`src/rtl/mvm_pkg.sv`:
```
// Shared defaults, accumulator width and controller state encoding for the
// 8x8 matrix-vector multiplier.
package mvm_pkg;

  localparam int DATA_WIDTH = 8;
  localparam int DEPTH      = 8;
  localparam int NUM_ROWS   = 8;
  localparam int ACC_WIDTH  = 3 * DATA_WIDTH;

  typedef enum logic [1:0] {
    FILL    = 2'd0,
    COMPUTE = 2'd1,
    DONE    = 2'd2
  } mvm_state_e;

endpackage

```
`src/rtl/mvm_fifo.sv`:
```
// Synchronous show-ahead FIFO: the head entry is visible combinationally.
// A low clr_n empties it on the next edge and blocks that cycle's write/read.
module mvm_fifo
  import mvm_pkg::*;
#(
  parameter int DW    = DATA_WIDTH,
  parameter int DEPTH = mvm_pkg::DEPTH
) (
  input  logic          clk,
  input  logic          rst_n,
  input  logic          clr_n,
  input  logic          wren,
  input  logic          rden,
  input  logic [DW-1:0] din,
  output logic          full,
  output logic          empty,
  output logic [DW-1:0] head
);

  localparam int AW = (DEPTH > 1) ? $clog2(DEPTH) : 1;
  localparam logic [AW-1:0] LAST_PTR = AW'(DEPTH - 1);

  logic [DW-1:0] r_mem [DEPTH];
  logic [AW-1:0] r_wr_ptr, r_rd_ptr;
  logic [AW:0]   r_count;
  logic          w_wr, w_rd;

  assign full  = (r_count == (AW+1)'(DEPTH));
  assign empty = (r_count == '0);
  assign head  = r_mem[r_rd_ptr];

  // Full-drop and empty-pop are silently ignored.
  assign w_wr = clr_n & wren & ~full;
  assign w_rd = clr_n & rden & ~empty;

  always_ff @(posedge clk) begin
    if (w_wr) r_mem[r_wr_ptr] <= din;
  end

  always_ff @(posedge clk or negedge rst_n) begin
    if (!rst_n) begin
      r_wr_ptr <= '0;
      r_rd_ptr <= '0;
      r_count  <= '0;
    end else if (!clr_n) begin
      r_wr_ptr <= '0;
      r_rd_ptr <= '0;
      r_count  <= '0;
    end else begin
      if (w_wr) r_wr_ptr <= (r_wr_ptr == LAST_PTR) ? '0 : r_wr_ptr + 1'b1;
      if (w_rd) r_rd_ptr <= (r_rd_ptr == LAST_PTR) ? '0 : r_rd_ptr + 1'b1;
      case ({w_wr, w_rd})
        2'b10:   r_count <= r_count + 1'b1;
        2'b01:   r_count <= r_count - 1'b1;
        default: r_count <= r_count;
      endcase
    end
  end

endmodule

```
`src/rtl/mat_vec_mult.sv`:
```
// 8x8 matrix times 8-vector: eight row FIFOs and one vector FIFO feed eight
// MAC lanes in lockstep. Define MVM_SIGNED_EN for two's-complement operands.
module mat_vec_mult #(
  parameter int DATA_WIDTH = mvm_pkg::DATA_WIDTH,
  parameter int DEPTH      = mvm_pkg::DEPTH,
  parameter int NUM_ROWS   = mvm_pkg::NUM_ROWS
) (
  input  logic                      clk,
  input  logic                      rst_n,
  input  logic                      Clr,
  input  logic                      a_wren,
  input  logic                      b_wren,
  input  logic [DATA_WIDTH-1:0]     a_fifo_in [7:0],
  input  logic [DATA_WIDTH-1:0]     b_fifo_in,
  output logic [3*DATA_WIDTH-1:0]   out       [7:0]
);
  import mvm_pkg::*;

  localparam int ACC_W = 3 * DATA_WIDTH;
  localparam int PRD_W = 2 * DATA_WIDTH;
  localparam logic [2:0] LAST_COL = 3'(DEPTH - 1);

  mvm_state_e              r_state;
  logic [2:0]              r_col;
  logic [ACC_W-1:0]        r_acc    [8];
  logic [DATA_WIDTH-1:0]   w_a_head [8];
  logic [7:0]              w_a_full;
  logic [DATA_WIDTH-1:0]   w_b_head;
  logic                    w_b_full;
  logic                    w_fill, w_all_full, w_go, w_mac;

  assign w_fill     = (r_state == FILL);
  assign w_all_full = (&w_a_full) & w_b_full;
  // The edge that leaves FILL already consumes column 0, so the last write at
  // edge N leaves final results after edge N+DEPTH.
  assign w_go       = w_fill & w_all_full;
  assign w_mac      = w_go | (r_state == COMPUTE);

  for (genvar g = 0; g < 8; g++) begin : g_afifo
    logic w_empty_unused;
    mvm_fifo #(.DW(DATA_WIDTH), .DEPTH(DEPTH)) u_fifo (
      .clk   (clk),
      .rst_n (rst_n),
      .clr_n (Clr),
      .wren  (a_wren & w_fill),
      .rden  (w_mac),
      .din   (a_fifo_in[g]),
      .full  (w_a_full[g]),
      .empty (w_empty_unused),
      .head  (w_a_head[g])
    );
  end

  logic w_b_empty_unused;
  mvm_fifo #(.DW(DATA_WIDTH), .DEPTH(DEPTH)) u_bfifo (
    .clk   (clk),
    .rst_n (rst_n),
    .clr_n (Clr),
    .wren  (b_wren & w_fill),
    .rden  (w_mac),
    .din   (b_fifo_in),
    .full  (w_b_full),
    .empty (w_b_empty_unused),
    .head  (w_b_head)
  );

  always_ff @(posedge clk or negedge rst_n) begin
    if (!rst_n) begin
      r_state <= FILL;
      r_col   <= '0;
    end else if (!Clr) begin
      r_state <= FILL;
      r_col   <= '0;
    end else begin
      case (r_state)
        FILL: if (w_all_full) begin
          r_state <= COMPUTE;
          r_col   <= 3'd1;
        end
        COMPUTE: begin
          r_col <= r_col + 1'b1;
          if (r_col == LAST_COL) begin
            r_state <= DONE;
            r_col   <= '0;
          end
        end
        DONE:    r_state <= DONE;
        default: r_state <= FILL;
      endcase
    end
  end

  for (genvar g = 0; g < 8; g++) begin : g_lane
    logic [ACC_W-1:0] w_prod_ext;
`ifdef MVM_SIGNED_EN
    logic signed [PRD_W-1:0] w_prod;
    assign w_prod     = $signed(w_a_head[g]) * $signed(w_b_head);
    assign w_prod_ext = {{(ACC_W-PRD_W){w_prod[PRD_W-1]}}, w_prod};
`else
    logic [PRD_W-1:0] w_prod;
    assign w_prod     = w_a_head[g] * w_b_head;
    assign w_prod_ext = {{(ACC_W-PRD_W){1'b0}}, w_prod};
`endif

    always_ff @(posedge clk or negedge rst_n) begin
      if (!rst_n)     r_acc[g] <= '0;
      else if (!Clr)  r_acc[g] <= '0;
      else if (w_mac) r_acc[g] <= r_acc[g] + w_prod_ext;
    end

    assign out[g] = r_acc[g];
  end

endmodule

```
`config.mk`:
```
export PLATFORM = asap7
export DESIGN_NAME = mat_vec_mult
export DESIGN_NICKNAME = d
export VERILOG_FILES = /design/src/rtl/mvm_pkg.sv /design/src/rtl/mvm_fifo.sv /design/src/rtl/mat_vec_mult.sv
export SDC_FILE = /design/constraint.sdc
export NUM_CORES = 2
export LEC_CHECK = 0
export CAP_MARGIN = 40
export CORE_MARGIN = 1
export CORE_UTILIZATION = 60
export CORNER = BC
export CTS_CLUSTER_DIAMETER = 5
export DETAILED_ROUTE_END_ITERATION = 16
export DONT_BUFFER_PORTS = 1
export GPL_ROUTABILITY_DRIVEN = 0
export PLACE_DENSITY_LB_ADDON = 0.25
export SYNTH_ARGS = -nofsm -noshare
export SYNTH_HDL_FRONTEND = slang
export SYNTH_SLANG_ARGS = --single-unit
```
`constraint.sdc`:
```
# times in ps, capacitances in fF
create_clock -name clk -period 880 [get_ports clk]
set_clock_uncertainty 10 [all_clocks]
set_input_delay 176 -clock clk [delete_from_list [all_inputs] [get_ports clk]]
set_output_delay 176 -clock clk [all_outputs]
set_load 2 [all_outputs]
```
==> run metrics <==
status=completed; Max IR drop VDD=between 3 and 4 mV; routed wire length per instance=around 2.5 µm; compound-gate portion of the synthesized area=0.184; CTS sink cnt=863; share of post-route cells with drive strength above 1=0.283; cts hold-fix bufs=0; min Tclk post-route=approximately 840 ps; CP top delay family=compound AO/OA/AOI/OAI gates; Layout area overhead=7.17%; Worst path max stage delay=around 79 ps; aggregate global routing overflow=0; Adder-Cell Fraction of Synth Area=0.100; M4 wire length=between 2000 and 3000 µm; routed wl M3=~9000 µm; total core area=roughly 1500 µm²; most frequent CP cell=FAx1; post-DR vias/cell=7.78; Design Area, Final=949 µm²; Post-CTS Setup Inserts=0; top cell type by total area after synthesis=DFFHQNx1; Int Power=slightly above 5000 µW; H-tree depth=4; full die area=about 1600 µm²; Power Density=~8400 nW/µm²; half-perimeter wire length after placement=around 14000 µm; first-pass GRT wire length=about 29000 µm; f_max=1.19 GHz; DRT iter0 DRCs=between 1500 and 2000; Worst Hold Class=flop to flop; DRT M2 WL=6550 µm; antenna cells=0; I/O pin total=~270; XOR/XNOR share of the synthesized area=0.0809; sum of negative setup slack=0 ps; Switch Pwr=around 2900 µW; WS Path Type=flop to flop; Clock Path Buffers=3; crit path DAT=~900 ps; placed cell area=slightly below 900 µm²; RSZ-0062 raised after global routing=false; Syn. warnings=1; main combinational cell family by area after synthesis=simple AND/OR/NAND/NOR gates; effective utilization at floorplan=0.607; port bufs=0; clock-pin slew on the worst setup and hold paths=approximately 10 ps; Max Cap Viol=0; Clock Latency Late Sink=97 ps; highest metal used=M6; proportion of power drawn by the clock network=0.329; CP required=between 900 and 1000 ps; slew at the pin closest to its max-slew limit=between 200 and 300 ps; Synth area leaders=DFFHQNx1, DFFASRHQNx1, FAx1, AO21x1, NOR2x1; total wire length=roughly 19000 µm; Yosys top cell area share=0.190; vias in the first global route=about 54000; Die Y=between 40 and 50 µm; Flop pwr share=0.204; CTS root buffer=BUFx8; via count=between 50000 and 60000; Final Max Slew Viols=0; Hold Worst Slack=roughly 35 ps; final setup fails=0; Syn Inst Count=7100; Yosys reg bits=863; leak pwr=between 0.6 and 0.7 µW; Worst Path Buf+Inv=6; Avg Inst Size Synth=between 0.1 and 0.15 µm²; switching share of total power=0.365; TritonCTS Buffers=approximately 140; die width=40.4 µm; Logic pwr share=0.467; post-CTS sizing=0; count leader, synth=INVx1; slowest cell on the critical path=FAx1; final net count=around 7600; fillers=between 7000 and 8000; Post-Syn Area=between 800 and 900 µm²; Total GRT Usage=0.138; largest net degree at the start of global routing=223; post-synthesis sequential area ratio=0.313; endpoints failing hold=0; Post-synth ARST share=0.333; count of cell types in the netlist=52; ys flop type=DFFHQNx1; antenna-violating nets left=0; # rows=141; Post-synth top cells=INVx1, AO21x1, NOR2x1, DFFHQNx1, NAND2x1; Tcrit/Tclk final=0.955; CP Capture Type=flop; first-pass detailed-route iteration total=6; Simple-Gate Fraction of Synth Area=0.238; worst-path fanout max=23; startpoint types=flop; CTS tree=built; Rel. slew slack=0.164; DRC viols=0
[placed cells by master, fill, tap and decap left out, types with 11 or more instances in the layout]
cell type,instances
XNOR2x2,333
OR3x1,157
FAx1,375
MAJx2,93
OAI21x1,99
AOI21x1,66
DFFHQNx1,576
AO21x1,755
DFFASRHQNx1,287
BUFx16f,140
OA22x2,21
INVx1,932
OAI22x1,15
INVx5,12
TIEHIx1,287
NOR2x1,710
NAND2x1,543
OR4x1,33
XOR2x2,108
AO22x1,44
CKINVDCx6p67,11
OA211x2,336
INVx3,13
AO32x1,21
AND2x2,496
OA21x2,141
AND3x1,190
AOI211x1,11
BUFx6f,15
BUFx3,41
AND4x1,55
OR2x2,164
[flip-flops by register name, indices dropped and copies added, names as in the netlist]
| register | flops |
|---|---|
| g_afifo.u_fifo.r_mem | 512 |
| out | 192 |
| u_bfifo.r_mem | 64 |
| g_afifo.u_fifo.r_count | 32 |
| g_afifo.u_fifo.r_rd_ptr | 24 |
| g_afifo.u_fifo.r_wr_ptr | 24 |
| u_bfifo.r_count | 4 |
| r_col | 3 |
| u_bfifo.r_rd_ptr | 3 |
| u_bfifo.r_wr_ptr | 3 |
| r_state | 2 |
[per-layer routing]
metal  GRT usage  vias to the layer above
M4        0.0514                      441
M1             -                    21800
M3         0.276                     3545
M6             0                        0
M5        0.0308                        4
M2         0.318                    33300
M7             0                        -
[worst paths after layout]
path | start | end | slack (ps) | cells past startpoint
worst max-delay path | u_bfifo.r_rd_ptr[1]$_DFFE_PN0P_ | out[23]$_DFFE_PN0P_ | 39 | 27
worst min-delay path | out[136]$_DFFE_PN0P_ | out[136]$_DFFE_PN0P_ | 35 | 1
worst min register to register | out[136]$_DFFE_PN0P_ | out[136]$_DFFE_PN0P_ | 35 | 1
min in group asynchronous | rst_n | out[155]$_DFFE_PN0P_ | 56 | 0
worst max register to register | u_bfifo.r_rd_ptr[1]$_DFFE_PN0P_ | out[23]$_DFFE_PN0P_ | 39 | 27
max in group asynchronous | rst_n | g_afifo[2].u_fifo.r_wr_ptr[1]$_DFFE_PN0P_ | 629 | 2
[final cells by class]
type | instances | area [µm²] | area share
multi-input cells | 4851 | 534 | 0.563
flip-flops and latches | 863 | 277 | 0.292
clock buffers | 175 | 50.9 | 0.0537
inverters | 937 | 41.1 | 0.0433
clock inverters | 75 | 14.9 | 0.0157
tie cells | 287 | 12.6 | 0.0132
well taps | 353 | 10.3 | 0.0108
repair buffers | 63 | 8.37 | 0.00882
[power groups by stage]
stage / Clock, µW / Combinational [µW] / Sequential [µW]
2_1_floorplan: 0 / 3520 / 1640
3_3_place_gp: 0 / 3680 / 1660
3_5_place_dp: 0 / 3730 / 1660
4_1_cts: 2650 / 3740 / 1630
5_1_grt: 2720 / 3900 / 1640
6_report: 2640 / 3740 / 1630
[per-stage QoR]
step	instances	utilization	setup slack, ps	power (µW)
2_1_floorplan	7386	-	32.2	5160
3_3_place_gp	7349	0.604	67.3	5340
3_5_place_dp	7351	0.604	61.4	5390
4_1_cts	7601	0.649	47.9	8020
5_1_grt	7604	0.650	6.91	8260
6_report	7604	0.650	39.2	8010
[cell families (layout without fill, tap and decap cells)]
logic type,count (synthesis),count (layout)
fa+ha+maj,468,468
buf+inv,1385,1250
other cells,1,287
xor+xnor,446,446
flops,863,863
simple gates,2381,2381
compound gates,1556,1556
(Power assumes the default switching activity.)
